$ cat src/rtl/rgb_stream_packer_pkg.sv
// Shared definitions for the RGB stream packer: channel width default,
// packed pixel width and the layout of one output buffer entry.
package rgb_stream_packer_pkg;

  localparam int DEF_WIDTH = 8;
  localparam int PIX_W     = 3 * DEF_WIDTH;

  // One buffered pixel: packed {R,G,B} plus its line/frame position tags.
  typedef struct packed {
    logic [PIX_W-1:0] pix;
    logic             eol;
    logic             eof;
  } entry_t;

  // Bit count of a buffer entry for an arbitrary channel width, laid out
  // exactly like entry_t: {pix, eol, eof}.
  function automatic int entry_bits(input int width);
    return 3 * width + 2;
  endfunction

endpackage

$ cat src/rtl/rgb_stream_packer_pixel_fifo.sv
// Small circular output buffer for tagged pixels. Pointers wrap naturally,
// occupancy is one bit wider than the pointers so full and empty differ.
// The head word reads as zero whenever the buffer is empty.
module rgb_stream_packer_pixel_fifo #(
  parameter int DATA_W = 26,
  parameter int DEPTH  = 4
) (
  input  logic                     clk,
  input  logic                     reset,
  input  logic                     push,
  input  logic [DATA_W-1:0]        push_data,
  input  logic                     pop,
  output logic [DATA_W-1:0]        head_data,
  output logic                     full,
  output logic [$clog2(DEPTH):0]   occupancy
);

  localparam int PTR_W = $clog2(DEPTH);
  localparam logic [PTR_W:0] COUNT_FULL = (PTR_W+1)'(DEPTH);

  logic [DATA_W-1:0] mem [DEPTH];
  logic [PTR_W-1:0]  wr_ptr;
  logic [PTR_W-1:0]  rd_ptr;
  logic [PTR_W:0]    count;
  logic              is_empty;
  logic              push_ok;
  logic              pop_ok;

  assign is_empty  = (count == '0);
  assign full      = (count == COUNT_FULL);
  assign occupancy = count;
  assign pop_ok    = pop && !is_empty;
  assign push_ok   = push && (!full || pop_ok);
  assign head_data = is_empty ? '0 : mem[rd_ptr];

  // Pointer and occupancy bookkeeping; push and pop together keep count.
  always_ff @(posedge clk or negedge reset) begin
    if (!reset) begin
      wr_ptr <= '0;
      rd_ptr <= '0;
      count  <= '0;
    end else begin
      if (push_ok) wr_ptr <= wr_ptr + 1'b1;
      if (pop_ok)  rd_ptr <= rd_ptr + 1'b1;
      case ({push_ok, pop_ok})
        2'b10:   count <= count + 1'b1;
        2'b01:   count <= count - 1'b1;
        default: count <= count;
      endcase
    end
  end

  // Storage array; contents need no reset because the head is masked when empty.
  always_ff @(posedge clk) begin
    if (push_ok) mem[wr_ptr] <= push_data;
  end

endmodule

$ cat src/rtl/rgb_stream_packer.sv
// Packs processed R/G/B channels into one word, tags each pixel with its
// end-of-line / end-of-frame position and buffers it for a downstream
// consumer with ready/valid flow control. Upstream cannot be stalled, so
// pixels arriving while the buffer is full are dropped and flagged, but
// the position counters still advance to keep frame geometry aligned.
module rgb_stream_packer
  import rgb_stream_packer_pkg::*;
#(
  parameter int WIDTH      = DEF_WIDTH,
  parameter int IMG_W      = 640,
  parameter int IMG_H      = 480,
  parameter int FIFO_DEPTH = 4
) (
  input  logic               clk,
  input  logic               reset,
  input  logic [WIDTH-1:0]   r_data_in,
  input  logic [WIDTH-1:0]   g_data_in,
  input  logic [WIDTH-1:0]   b_data_in,
  input  logic               data_in_done,
  input  logic               out_ready,
  input  logic               ovf_clr,
  output logic [3*WIDTH-1:0] out_data,
  output logic               out_valid,
  output logic               out_eol,
  output logic               out_eof,
  output logic               frame_done,
  output logic               overflow
);

  localparam int ENTRY_W = entry_bits(WIDTH);
  localparam int COL_W   = (IMG_W > 1) ? $clog2(IMG_W) : 1;
  localparam int ROW_W   = (IMG_H > 1) ? $clog2(IMG_H) : 1;
  localparam int OCC_W   = $clog2(FIFO_DEPTH) + 1;

  localparam logic [COL_W-1:0] COL_LAST = COL_W'(IMG_W - 1);
  localparam logic [ROW_W-1:0] ROW_LAST = ROW_W'(IMG_H - 1);

  logic [COL_W-1:0]   col;
  logic [ROW_W-1:0]   row;
  logic               is_eol;
  logic               is_eof;
  logic               fifo_full;
  logic [OCC_W-1:0]   occupancy;
  logic [ENTRY_W-1:0] push_data;
  logic [ENTRY_W-1:0] head_data;
  logic               push;
  logic               pop;
  logic               drop;

  assign is_eol    = (col == COL_LAST);
  assign is_eof    = is_eol && (row == ROW_LAST);
  assign push_data = {r_data_in, g_data_in, b_data_in, is_eol, is_eof};

  assign out_valid = (occupancy != '0);
  assign out_data  = head_data[ENTRY_W-1:2];
  assign out_eol   = head_data[1];
  assign out_eof   = head_data[0];

  assign pop  = out_valid && out_ready;
  assign push = data_in_done && (!fifo_full || pop);
  assign drop = data_in_done && fifo_full && !pop;

  rgb_stream_packer_pixel_fifo #(
    .DATA_W (ENTRY_W),
    .DEPTH  (FIFO_DEPTH)
  ) pixel_fifo (
    .clk       (clk),
    .reset     (reset),
    .push      (push),
    .push_data (push_data),
    .pop       (pop),
    .head_data (head_data),
    .full      (fifo_full),
    .occupancy (occupancy)
  );

  // Frame position counters advance on every strobe, dropped pixels included.
  always_ff @(posedge clk or negedge reset) begin
    if (!reset) begin
      col <= '0;
      row <= '0;
    end else if (data_in_done) begin
      if (is_eol) begin
        col <= '0;
        row <= (row == ROW_LAST) ? '0 : row + 1'b1;
      end else begin
        col <= col + 1'b1;
      end
    end
  end

  // One-cycle pulse after the last pixel of a frame leaves the buffer.
  always_ff @(posedge clk or negedge reset) begin
    if (!reset) frame_done <= 1'b0;
    else        frame_done <= pop && out_eof;
  end

  // Sticky drop flag; a new drop takes priority over a clear request.
  always_ff @(posedge clk or negedge reset) begin
    if (!reset)       overflow <= 1'b0;
    else if (drop)    overflow <= 1'b1;
    else if (ovf_clr) overflow <= 1'b0;
  end

endmodule

$ cat config.mk
export PLATFORM = asap7
export DESIGN_NAME = rgb_stream_packer
export DESIGN_NICKNAME = d
export VERILOG_FILES = /design/src/rtl/rgb_stream_packer_pkg.sv /design/src/rtl/rgb_stream_packer_pixel_fifo.sv /design/src/rtl/rgb_stream_packer.sv
export SDC_FILE = /design/constraint.sdc
export NUM_CORES = 1
export LEC_CHECK = 0
export ABC_AREA = 1
export ABC_CLOCK_PERIOD_IN_PS = 200
export BUFFER_PORTS_ARGS = -buffer_cell BUFx4_ASAP7_75t_R
export CELL_PAD_IN_SITES_DETAIL_PLACEMENT = 1
export CELL_PAD_IN_SITES_GLOBAL_PLACEMENT = 1
export CORE_MARGIN = 1.5
export CORE_UTILIZATION = 44
export CORNER = BC
export DETAILED_ROUTE_END_ITERATION = 8
export GPL_TIMING_DRIVEN = 0
export HOLD_SLACK_MARGIN = 10.0
export PLACE_DENSITY_LB_ADDON = 0.15
export RECOVER_POWER = 50
export SLEW_MARGIN = 30
export SYNTH_ARGS = -nofsm -noshare
export SYNTH_HDL_FRONTEND = slang
export SYNTH_SLANG_ARGS = --single-unit
$ cat constraint.sdc
# times in ps, capacitances in fF
create_clock -name clk -period 200 [get_ports clk]
set_input_delay 40 -clock clk [delete_from_list [all_inputs] [get_ports clk]]
set_output_delay 40 -clock clk [all_outputs]
set_load 5 [all_outputs]
==> results list, run 1 <==
* Total standard cell area after synthesis: 92.7 sq um
* Final number of setup-violating endpoints: 128
* Post-Place Cells: 870
- Cell count of the worst hold path: 4
- Global-route wire length before repair: 3540 um
- Final number of hold-violating endpoints: 0
- Area after detailed placement: 103 sq um
- Number of levels the H-tree was split into: 4
- After detailed routing, the number of remaining DRC violations is 0.
* Power density over cell area: 59,900 nW/um^2
* Starting utilization of the core area: 44.7%
* Layout area overhead: 35.7%
- In this run the tightest slew margin relative to its limit is 71.5%.
- Global routing consumed, over all layers together, 9.12% of the routing resources.
* Kind of end point of the critical path: output port
* Fillers: 1,475
* Required @ worst endpoint: 160 ps
- Register-to-register path setup slack: -15 ps
- In the synthesized netlist, the number of instances is 680.
* Tmin final: 258 ps
* Crit share post-route: 129%
- Total non-filler cell area in the finished layout: 126 sq um
- Overall overflow remaining after global route: 0
- For the pin with the worst max-slew slack, the measured transition is 91.2 ps.
- Share of layout cells above drive strength 1: 42.4%
- The library cells used most frequently in the layout, excluding fill and tap cells, are AO21x1_ASAP7_75t_R, DFFHQNx1_ASAP7_75t_R, BUFx2_ASAP7_75t_R.
- Counting distinct cell types in the post-synthesis netlist gives 28.
- Reg-to-reg startpoint: pixel_fifo.occupancy[1]
* Die Width: 17.5 um
- Summing all multi-input logic gate instances after layout gives 48.5 sq um.
- Sequential elements use 44.2% of the synthesized area.
- RSZ-0062 raised after global routing: yes
- The tool flagged a number of max-cap violations equal to 0.
- Across the VDD grid, the largest voltage drop is 14.4 mV.
- Maximum fanout encountered on the critical timing path: 8
- Leakage component of the power: 79.1 nW
- The worst setup path is launched from a register.
* DRT iter0 DRCs: 127
* Seq. cell area: 40.9 sq um
* Top_reg_cell synth: DFFHQNx1_ASAP7_75t_R
- Maximum number of pins on one net before global-route repair: 29
- The first detailed-routing pass took 3 iterations.
* Hold path endpoint: pixel_fifo.mem[0][5]
* Most common library cell in the layout ignoring fill and taps: AO21x1_ASAP7_75t_R
* Final cell count without fillers: 1,024
- For this design, the sink count on the clock tree is 132.
- Final weighted congestion in routability-driven placement: 0.566
- After floorplanning, the core was sized to cover 207 sq um.
- On the final layout, the worst clock skew is 7.95 ps.
- Clock latency on the worst-skew pair, taken at its later pin, is 65 ps.
* Endpoint of the worst-slack reg-to-reg timing path: pixel_fifo.mem[0][15]
* Result of the run: complete, but fails checks
* Max Fclk: 3.88 GHz
- CTS Root Buffer Type: BUFx4_ASAP7_75t_R
* Clock tree from TritonCTS: done
- Clock slew seen by the registers of the worst setup and hold paths: 12 ps
- Routed wire per std cell: 2.32 um
* Worst setup slack after layout: -58.0 ps
- The completed layout was analyzed and its total power is 0.00753 W.
- Die Span Y: 17.5 um
- In this run the core area contains 53 standard-cell rows.
- Measured in cells, the most critical reg-to-reg path has a length of 10.
- Each instance of the synthesized netlist takes up on average 0.136 sq um.
- The die covers 307 sq um.
- At the placement stage, the worst setup path has a slack of -29.1 ps.
- Startpoint of the lowest-slack hold path: b_data_in[3]
- Class of the most critical hold timing path: input pin to register
- Failing checks: negative setup slack
* Final HPWL DP: 1470 um
* Boundary pin count: 58
- The repair_antennas step left the layout with diodes totalling 0.
* Final wirelength: 2380 um
- In this run, synthesis produced a sequential element count of 132.
- Number of warnings printed during yosys synthesis: 1
- Port buffering added 57 buffers.
- Data arrives at the worst endpoint at 218 ps.
- The critical path in this run is classified as register to output port.
* Routed via count: 7,098
* Count of nets after finishing: 934
- The number of global-route vias before repair came to 6,967.
- The number of clock buffers added by TritonCTS is 17.
- The final count of pins violating max slew is 0.
- The clock passes through at most 2 buffers.
* Mean number of vias per cell: 6.93
- Final antenna-violating net count: 0
* Fraction of registers with async set or reset after synthesis: 21.2%
-- cell type report --
cell class / instances / area share (%)
buffer: 41 / 4.14
clock buffer: 25 / 4.30
clock inverter: 7 / 0.487
inverter: 51 / 1.91
multi-input combinational: 456 / 38.5
sequential: 132 / 32.6
tap: 106 / 2.46
tie: 28 / 0.974
timing repair buffer: 178 / 14.6
-- flip-flops by register name, indices dropped and copies added, names as in the netlist --
name,count
frame_done,1
overflow,1
row,9
col,10
pixel_fifo.mem,104
pixel_fifo.wr_ptr,2
pixel_fifo.occupancy,3
pixel_fifo.rd_ptr,2
-- synth_stat cells, types with 2 or more instances --
master	number	area (sq um)
AO21x1_ASAP7_75t_R	160	14.0
DFFHQNx1_ASAP7_75t_R	104	30.3
NAND2x1_ASAP7_75t_R	75	6.56
OAI21x1_ASAP7_75t_R	66	7.70
OA21x2_ASAP7_75t_R	53	5.41
INVx1_ASAP7_75t_R	49	2.14
AOI21x1_ASAP7_75t_R	32	3.73
BUFx2_ASAP7_75t_R	32	2.33
DFFASRHQNx1_ASAP7_75t_R	28	10.6
NOR2x1_ASAP7_75t_R	21	1.84
XOR2x2_ASAP7_75t_R	12	1.92
BUFx3_ASAP7_75t_R	7	0.612
AND3x1_ASAP7_75t_R	6	0.525
NAND2x2_ASAP7_75t_R	6	0.875
AND2x2_ASAP7_75t_R	4	0.350
BUFx12f_ASAP7_75t_R	4	1.05
OR2x2_ASAP7_75t_R	4	0.350
XNOR2x2_ASAP7_75t_R	4	0.642
NAND3x1_ASAP7_75t_R	3	0.481
NOR2x2_ASAP7_75t_R	2	0.292
-- stage by stage --
step	util (%)	hold slack, ps	TNS (ps)
6_report	60.7	10.7	-2222
5_1_grt	60.7	9.81	-3124
4_1_cts	57.8	10.0	-1821
3_5_place_dp	49.8	40.8	-2972
3_3_place_gp	49.8	39.5	-2655
2_1_floorplan	-	23.1	-512
-- repair_timing --
| action | 4_1_cts | 5_1_grt |
|---|---|---|
| setup buffers | 32 | 10 |
| setup endpoints to repair | 135 | 133 |
| pin swaps | 46 | 29 |
| hold buffers | 49 | 14 |
| resized for setup | 128 | 79 |
| cloned | 9 | 11 |
| endpoints found under the hold margin | 128 | 23 |
-- per-layer routing --
| metal | global-route usage [%] | wire, um | vias up |
|---|---|---|---|
| M1 | - | - | 2709 |
| M2 | 19.8 | 916 | 4045 |
| M3 | 20.0 | 1290 | 292 |
| M4 | 2.15 | 129 | 52 |
| M5 | 2.07 | 49 | 0 |
| M6 | 0 | 0 | 0 |
| M7 | 0 | 0 | - |
-- cell families (layout without fill, tap and decap cells) --
group	after synthesis	count (layout)	synth area share [%]
and+or+nand+nor	124	127	12.6
xor gates and xnor gates	16	16	2.77
DFF	132	132	44.2
other	1	28	0.0472
buffers and inverters	94	302	6.80
AOI/OAI and AO/OA	313	313	33.6
-- power by group --
part	leakage, nW	switching [W]	total, W	internal (W)
clock	5.66	0.000446	0.00123	0.000784
combinational	54.6	0.00201	0.00417	0.00216
sequential	18.8	0.000361	0.00213	0.00177
-- worst max path at each step --
| stage | from | to | cells past startpoint |
|---|---|---|---|
| CTS | pixel_fifo.rd_ptr[0] | out_eol | 6 |
| global placement | pixel_fifo.occupancy[1] | pixel_fifo.mem[2][16] | 7 |
| finish | pixel_fifo.rd_ptr[0] | out_data[5] | 6 |
| detailed placement | pixel_fifo.occupancy[0] | pixel_fifo.mem[0][10] | 7 |
| floorplan | pixel_fifo.occupancy[1] | pixel_fifo.mem[0][10] | 7 |
| global route | pixel_fifo.rd_ptr[0] | out_data[11] | 6 |
-- worst max-delay path, cell delays in order (launching register included) --
cell                     delay (ps)
DFFASRHQNx1_ASAP7_75t_R          53
INVx3_ASAP7_75t_R                21
BUFx6f_ASAP7_75t_R               19
AO21x1_ASAP7_75t_R               16
AO21x1_ASAP7_75t_R               18
AOI21x1_ASAP7_75t_R              11
BUFx6f_ASAP7_75t_R               16
No activity file was read; power rests on OpenSTA's default activity.
==> run 2, diff against run 1 <==
ABC_AREA = unset   (was 1)
CORE_UTILIZATION = 43   (was 44)
==> run 2 against run 1 <==
Compared with the run above:
- the run still ends with negative setup slack unresolved
- setup slack got worse by 6.1 ps
- fmax fell by 2.3%
- critical path depth did not move
- design area fell by 9.3%
- final cell count fell by 1.9%
==> results list, run 2 <==
- Layout area overhead: 22.4%
- Register-to-register path setup slack: 3 ps (+18 ps)
- The later-pin clock latency in the skew report was 62 ps (-3 ps).
- Number of detailed-routing iterations run before antenna repair: 4 (+1)
* Slew HR: 69.8% (-1.8 points)
- Maximum vdd drop: 13.0 mV (-9.6%)
- Maximum capacitance violations: 0 (unchanged)
* M2 Use GR: 19.3% (-0.53 points)
- Result of the run: complete, but fails checks
- The minimum period implied by the final worst setup slack came to 264 ps (+6.06 ps).
- The net total in the final layout was 914 (-2.1%).
- The count of cells along the worst register-to-register path is 7 (-3).
* Top library cells by usage in the layout, fill and taps aside: INVx1_ASAP7_75t_R, AO21x1_ASAP7_75t_R, AND3x1_ASAP7_75t_R, DFFHQNx1_ASAP7_75t_R, NAND2x1_ASAP7_75t_R
* M4 WL post-DR: 159 um (+23%)
- Proportion of power drawn by the clock network: 18.0% (+1.7 points)
* Max Fclk: 3.79 GHz (-2.3%)
- Final wirelength: 2330 um (-2.3%)
* Global Route M3 Usage: 19.6% (-0.45 points)
- Global routing M4 resource utilization: 2.06% (-0.087 points)
- The actual transition at the worst max-transition pin was 96.8 ps (+5.60 ps).
- The areal power density over the cells is 58,300 nW/um^2 (-2.7%).
* Count of unresolved DRC violations after routing: 0 (unchanged)
- Simple logic cell fraction of the synthesized area: 21.2% (+8.6 points)
* Share of layout cells above drive strength 1: 33.2% (-9.2 points)
- Dominant combinational cell family by area after synthesis: compound AO/OA/AOI/OAI gates
- The floorplan die width was 17.7 um (+1.2%).
* Cell breakdown of the critical path: BUFx6f -> BUFx3 -> NAND2x1 -> OA211x2 -> OA21x2 -> BUFx4
- Share of synthesized area occupied by flip-flops and latches: 43.9% (-0.24 points)
* Worst setup path category: register to output port
- The number of clock buffers inserted by TritonCTS is 17 (unchanged).
- The post-detailed-route wirelength per cell came to 2.31 um (-0.46%).
* Commonest cells post-synth: INVx1_ASAP7_75t_R, AO21x1_ASAP7_75t_R, AND3x1_ASAP7_75t_R, DFFHQNx1_ASAP7_75t_R, NAND2x1_ASAP7_75t_R
* Cell with the largest stage delay on the worst path: DFFASRHQNx1_ASAP7_75t_R
* Adder and majority cell fraction of the synthesized area: 0% (unchanged)
- The global routing stage identified its most utilized layer as M3.
- Antenna diodes: 0 (unchanged)
- The synthesized design spends more area on one cell type than any other, namely DFFHQNx1_ASAP7_75t_R.
* Overall overflow remaining after global route: 0 (unchanged)
- The final count of pins violating max slew was 0 (unchanged).
- Area after detailed placement: 103 sq um (+0.24%)
- The top-area cell type share of the netlist area is 32.5% (-0.18 points).
- Clock slew seen by the registers of the worst setup and hold paths: 11 ps (about the same)
* Worst setup SP type: register
* Post-Synthesis Cells: 740 (+8.8%)
- Crit share post-route: 132% (+3.0 points)
- Leakage component of the power: 70.7 nW (-11%)
* Kind of end point of the critical path: output port
* Final hold slack: 11.9 ps (+1.18 ps)
- The critical path required time was 160 ps (about the same).
* Share of the synthesized area in compound gates (AO/OA/AOI/OAI): 22.1% (-11 points)
- Setup Slack @ Placement: -36.8 ps (-7.62 ps)
* RSZ-0062 raised after global routing: yes
- Total non-filler cell area in the finished layout: 114 sq um (-9.3%)
* Synthesized-area fraction occupied by xor and xnor cells: 2.75% (-0.015 points)
- The final setup slack of the worst path came to -64.0 ps (-6.06 ps).
* Site Rows: 54 (+1.9%)
- The min-delay analysis places its worst path in the category input pin to register.
- Top cells by area in the synthesized netlist: DFFHQNx1_ASAP7_75t_R, DFFASRHQNx1_ASAP7_75t_R, AO21x1_ASAP7_75t_R
- Top_reg_cell synth: DFFHQNx1_ASAP7_75t_R
* Final antenna-violating net count: 0 (unchanged)
- The initial core utilization is 43.5% (-1.2 points).
- Avg Inst Size Synth: 0.126 sq um (-7.6%)
* Wire length on M3: 1220 um (-5.4%)
- Crit. Startpoint: pixel_fifo.rd_ptr[0]
- Max reg flops: 104 (unchanged)
* CTS Root Buffer Type: BUFx4_ASAP7_75t_R
* Maximum clock skew at final layout: 4.43 ps (-3.52 ps)
- The M2 wire length is 902 um (-1.5%).
- The number of global-route vias before repair is 6,922 (-0.65%).
- Clock tree from TritonCTS: done
* Cell count of the worst hold path: 4 (unchanged)
- The number of levels the H-tree was split into came to 4 (unchanged).
- Internal power consumption: 0.00425 W (-9.7%)
* Clock Tree Buf Depth: 2 (unchanged)
- The total number of yosys warnings was 1 (unchanged).
- Final weighted congestion in routability-driven placement: 0.555 (-2.0%)
- The number of distinct standard cells referenced by the synthesized netlist was 30 (+7.1%).
- The post-detailed-route via-to-cell ratio was 7.09 (+2.3%).
- Die area: 314 sq um (+2.4%)
- In this run the critical register-to-register path is captured at pixel_fifo.mem[2][16].
- The die extent in y was 17.7 um (+1.2%).
* Fraction of power spent switching nets: 36.0% (-1.5 points)
* Most common library cell in the layout ignoring fill and taps: INVx1_ASAP7_75t_R
* TritonCTS Sinks: 132 (unchanged)
* Final HPWL DP: 1590 um (+7.6%)
- The largest registers in the layout are pixel_fifo.mem: 104 flops, col: 10 flops, row: 9 flops.
- The violation count after the first detailed-routing iteration came to 138 (+8.7%).
- Final number of setup-violating endpoints: 27 (-79%)
- Global-route wire length before repair: 3610 um (+1.9%)
* Worst stage delay on the critical path: 43 ps (-10 ps)
* Maximum number of pins on one net before global-route repair: 29 (unchanged)
* Worst setup endpoint: out_data[11]
- Data arrival time of the worst path: 224 ps (+6 ps)
- Yosys instantiated no cell more often than INVx1_ASAP7_75t_R.
* Fraction of registers with async set or reset after synthesis: 21.2% (unchanged)
- Part of the total power dissipated in combinational logic: 50.9% (-4.5 points)
- The proportion of power drawn by flip-flops and latches was 31.1% (+2.9 points).
- Maximum fanout encountered on the critical timing path: 10 (+2)
- Count of input and output buffers: 56 (-1.8%)
- All-layer global routing usage: 8.87% (-0.25 points)
- The number of hold violations in the final report came to 0 (unchanged).
* Total standard cell area after synthesis: 93.2 sq um (+0.55%)
* Failing checks: negative setup slack
- Largest reg by FF count: pixel_fifo.mem
* Psw: 0.00239 W (-15%)
- The number of synthesized register bits is 132 (unchanged).
- Boundary pin count: 58 (unchanged)
- The startpoint identified for the worst register-to-register timing path is pixel_fifo.occupancy[2].
- Core area: 214 sq um (+3.4%)
* Total negative setup slack: -1643 ps (+579 ps)
- Routed via count: 7,125 (+0.38%)
## run 2: cell type report
type / count / area, sq um
inverters: 116 / 5.09
repair buffers: 100 / 9.43
multi-input cells: 439 / 43.0
well taps: 108 / 3.15
tie cells: 28 / 1.22
flip-flops and latches: 132 / 40.9
plain buffers: 51 / 5.35
fillers: 1485 / 100
clock buffers: 26 / 5.51
clock inverters: 5 / 0.335
## run 2: how the worst min path moves through the flow
stage | start | endpoint | slack [ps]
3_3_place_gp | pixel_fifo.mem[3][1] | pixel_fifo.mem[3][1] | 36
3_5_place_dp | pixel_fifo.mem[3][1] | pixel_fifo.mem[3][1] | 36
6_report | ovf_clr | overflow | 12
5_1_grt | ovf_clr | overflow | 10
2_1_floorplan | reset | col[0] | 23
4_1_cts | ovf_clr | overflow | 10
## run 2: cell families after synthesis
| family | after synthesis |
|---|---|
| simple gates | 216 |
| compound gates | 207 |
| buf+inv | 168 |
| flops | 132 |
| xor+xnor | 16 |
| other cells | 1 |
## run 2: stage by stage
stage	utilization [%]	std cells	total power, W
2_1_floorplan	-	767	0.00455
3_3_place_gp	48.3	931	0.00520
6_report	53.3	1005	0.00664
4_1_cts	52.8	997	0.00661
3_5_place_dp	48.3	931	0.00525
5_1_grt	53.3	1005	0.00684
## run 2: routing by layer
| metal | vias to the layer above | share of wire [%] |
|---|---|---|
| M5 | 0 | 1.9 |
| M3 | 353 | 52 |
| M6 | 0 | 0 |
| M2 | 3970 | 39 |
| M4 | 51 | 6.8 |
| M7 | - | 0 |
| M1 | 2751 | - |
## run 2: critical path, delay by kind of cell (launching register included)
family,cells,cell delay [ps]
flip-flops,1,43
AND/OR/NAND/NOR,1,8
buffers and inverters,3,63
AO/OA/AOI/OAI,2,43
## run 2: repair_timing
action / CTS / global route
hold buffers: 28 / 0
setup buffers: 7 / 8
pin swaps: 1 / 2
endpoints found under the hold margin: 123 / 0
setup endpoints to repair: 27 / 100
gates cloned: 1 / 0
resized for setup: 41 / 10
## run 2: power by group through the flow
stage	clock [W]	combinational, W	sequential (W)
floorplan	0	0.00248	0.00208
global placement	0	0.00310	0.00210
detailed placement	0	0.00314	0.00211
CTS	0.00120	0.00334	0.00207
global route	0.00124	0.00351	0.00209
finish	0.00120	0.00338	0.00206
==> run 3, diff against run 2 <==
SKIP_LAST_GASP = 1   (was unset)
==> run 3 against run 2 <==
Compared with the run above:
- first-iteration DRC count grew 5.8%
- setup slack hardly changed
- the run still ends with negative setup slack unresolved
- worst hold slack better by 0.13 ps
- flip-flop and latch count is the same
- sequential power barely moved
- utilization down 0.068 points
- routed wire length is the same
- via count grew 0.79%
==> results list, run 3 (synthesis results as in run 2) <==
- The hold-critical path depth is 4 (unchanged).
* Largest registers: pixel_fifo.mem: 104 flops, col: 10 flops, row: 9 flops
- The worst register-to-register path begins at pixel_fifo.occupancy[2].
* Result of the run: complete, but fails checks
- Core area: 214 sq um (unchanged)
* Layout area overhead: 22.2%
- Number of levels the H-tree was split into: 4 (unchanged)
* Count of input and output buffers: 56 (unchanged)
- Required @ worst endpoint: 160 ps (about the same)
- The worst hold path terminates at overflow.
* Leakage component of the power: 70.5 nW (-0.26%)
- The maximum fanout along the worst path is 10 (unchanged).
* Final HPWL DP: 1590 um (unchanged)
- Wire length on M3: 1220 um (unchanged)
- The number of global-route vias before repair was 6,912 (-0.14%).
* Share of layout cells above drive strength 1: 33.2% (unchanged)
* Setup Slack @ Placement: -36.8 ps (unchanged)
- The number of antenna diodes was 0 (unchanged).
- The number of clock buffers inserted by TritonCTS is 17 (unchanged).
* Maximum number of pins on one net before global-route repair: 29 (unchanged)
- Number of detailed-routing iterations run before antenna repair: 4 (unchanged)
- TritonCTS built the clock tree.
- The minimum period implied by the final worst setup slack was 264 ps (+0.0383 ps).
- The post-detailed-route wirelength per cell came to 2.31 um (unchanged).
* Crit share post-route: 132% (about the same)
* Die area: 314 sq um (unchanged)
* Starting utilization of the core area: 43.5% (unchanged)
- STA classifies the critical path startpoint as a register.
- Kind of end point of the critical path: output port
* Final hold slack: 12.0 ps (+0.128 ps)
- Fillers: 1,487 (+0.13%)
* Largest reg by FF count: pixel_fifo.mem
- The critical path data arrival time was 224 ps (about the same).
* Boundary pin count: 58 (unchanged)
- CTS Root Buffer Type: BUFx4_ASAP7_75t_R
* Maximum capacitance violations: 0 (unchanged)
* Slew HR: 69.6% (-0.16 points)
* Global-route wire length before repair: 3600 um (-0.17%)
- Leaving out fill and tap cells, the most frequent cell in the layout is INVx1_ASAP7_75t_R.
- The checks that failed: negative setup slack.
- Final number of setup-violating endpoints: 27 (unchanged)
- The die extent in y was 17.7 um (unchanged).
* Post-Place Cells: 931 (unchanged)
* Final cell count without fillers: 1,005 (unchanged)
- The count of antenna-violating nets left after detailed routing came to 0 (unchanged).
* Routed M2 length: 916 um (+1.6%)
* Final wirelength: 2330 um (unchanged)
- RSZ-0062 raised after global routing: yes
- The number of remaining DRC errors came to 0 (unchanged).
* Clock Tree Buf Depth: 2 (unchanged)
- Overall overflow remaining after global route: 0 (unchanged)
* Final weighted congestion in routability-driven placement: 0.555 (unchanged)
* Power density over cell area: 58,200 nW/um^2 (about the same)
* Startpoint of the lowest-slack hold path: ovf_clr
- Class of the most critical hold timing path: input pin to register
- In the layout the commonest cells are INVx1_ASAP7_75t_R, AO21x1_ASAP7_75t_R, AND3x1_ASAP7_75t_R, DFFHQNx1_ASAP7_75t_R, NAND2x1_ASAP7_75t_R.
- M4 WL post-DR: 149 um (-6.3%)
- All-layer global routing usage: 8.85% (-0.015 points)
* Final number of hold-violating endpoints: 0 (unchanged)
- The clock sink count is 132 (unchanged).
* Number of cells traversed by the worst register-to-register path: 7 (unchanged)
- In this run the critical register-to-register path is captured at pixel_fifo.mem[2][16].
* Register-to-register path setup slack: 3 ps (about the same)
- Mean number of vias per cell: 7.15 (+0.79%)
* Max reg flops: 104 (unchanged)
- Worst setup slack after layout: -64.1 ps (-0.0383 ps)
- The worst clock skew was 3.85 ps (-0.579 ps).
- Total negative setup slack: -1641 ps (+2.69 ps)
- Count of nets after finishing: 914 (unchanged)
- Clock slew seen by the registers of the worst setup and hold paths: 11 ps (about the same)
* Slew of the pin with the lowest slew margin: 97.3 ps (+0.525 ps)
- The maximum frequency from static timing analysis is 3.79 GHz (about the same).
- Source-to-sink clock delay at the later pin of the worst-skew pair: 62 ps (about the same)
* Maximum vdd drop: 13.0 mV (about the same)
* Site Rows: 54 (unchanged)
- Worst setup path category: register to output port
- The final count of pins violating max slew is 0 (unchanged).
* Routed via count: 7,181 (+0.79%)
- The violation count after the first detailed-routing iteration is 146 (+5.8%).
- The floorplan die width is 17.7 um (unchanged).
## run 3: cell types whose count changed in the layout (fill, tap and decap cells not counted)
cell	previous run	this run
BUFx12f_ASAP7_75t_R	2	1
BUFx4f_ASAP7_75t_R	12	11
BUFx3_ASAP7_75t_R	30	31
BUFx6f_ASAP7_75t_R	13	14
## run 3: layout make-up
cell class | instances | area, sq um | area share [%]
buffer | 51 | 5.32 | 4.67
clock buffer | 26 | 5.51 | 4.84
clock inverter | 5 | 0.335 | 0.294
inverter | 116 | 5.09 | 4.47
multi-input combinational | 439 | 43.0 | 37.8
sequential | 132 | 40.9 | 35.9
tap | 108 | 3.15 | 2.76
tie | 28 | 1.22 | 1.08
timing repair buffer | 100 | 9.32 | 8.18
## run 3: through the flow
| step | utilization (%) | total power, W | instance area (sq um) |
|---|---|---|---|
| finish | 53.2 | 0.00663 | 114 |
| global route | 53.2 | 0.00682 | 114 |
| CTS | 52.7 | 0.00660 | 113 |
| detailed placement | 48.3 | 0.00525 | 103 |
| global placement | 48.3 | 0.00520 | 103 |
| floorplan | - | 0.00455 | 94.5 |
## run 3: per-layer routing
| layer | vias to the layer above | GRT usage [%] | part of all wire [%] |
|---|---|---|---|
| M4 | 53 | 2.06 | 6.4 |
| M6 | 0 | 0 | 0 |
| M1 | 2751 | - | - |
| M5 | 0 | 1.77 | 1.8 |
| M2 | 4040 | 19.3 | 39 |
| M3 | 337 | 19.5 | 52 |
| M7 | - | 0 | 0 |
## run 3: how the worst max path moves through the flow
| stage | end | slack, ps | from |
|---|---|---|---|
| 2_1_floorplan | out_data[14] | 0.2 | pixel_fifo.occupancy[1] |
| 5_1_grt | out_eof | -71 | pixel_fifo.rd_ptr[0] |
| 3_3_place_gp | out_data[22] | -37 | pixel_fifo.rd_ptr[1] |
| 6_report | out_data[11] | -64 | pixel_fifo.rd_ptr[0] |
| 4_1_cts | out_data[22] | -65 | pixel_fifo.rd_ptr[0] |
| 3_5_place_dp | out_data[22] | -37 | pixel_fifo.rd_ptr[1] |
## run 3: worst max-delay path, cell delays in order (launching register included)
cell	delay, ps
DFFASRHQNx1_ASAP7_75t_R	43
BUFx6f_ASAP7_75t_R	18
BUFx3_ASAP7_75t_R	24
NAND2x1_ASAP7_75t_R	8
OA211x2_ASAP7_75t_R	27
OA21x2_ASAP7_75t_R	17
BUFx4_ASAP7_75t_R	21
## run 3: what timing repair did
| item | in CTS | in global routing |
|---|---|---|
| gates resized for setup | 39 | 10 |
| endpoints found under the hold margin | 123 | 0 |
| cloned | 1 | 0 |
| setup buffers | 7 | 8 |
| pin swaps | 1 | 2 |
| hold buffers | 28 | 0 |
| endpoints found under the setup margin | 27 | 100 |
## run 3: power breakdown
group | switching [W] | leakage, nW | internal [W] | total [W]
registers | 0.000276 | 19.7 | 0.00179 | 0.00206
clock network | 0.000415 | 5.50 | 0.000784 | 0.00120
logic | 0.00170 | 45.3 | 0.00167 | 0.00337
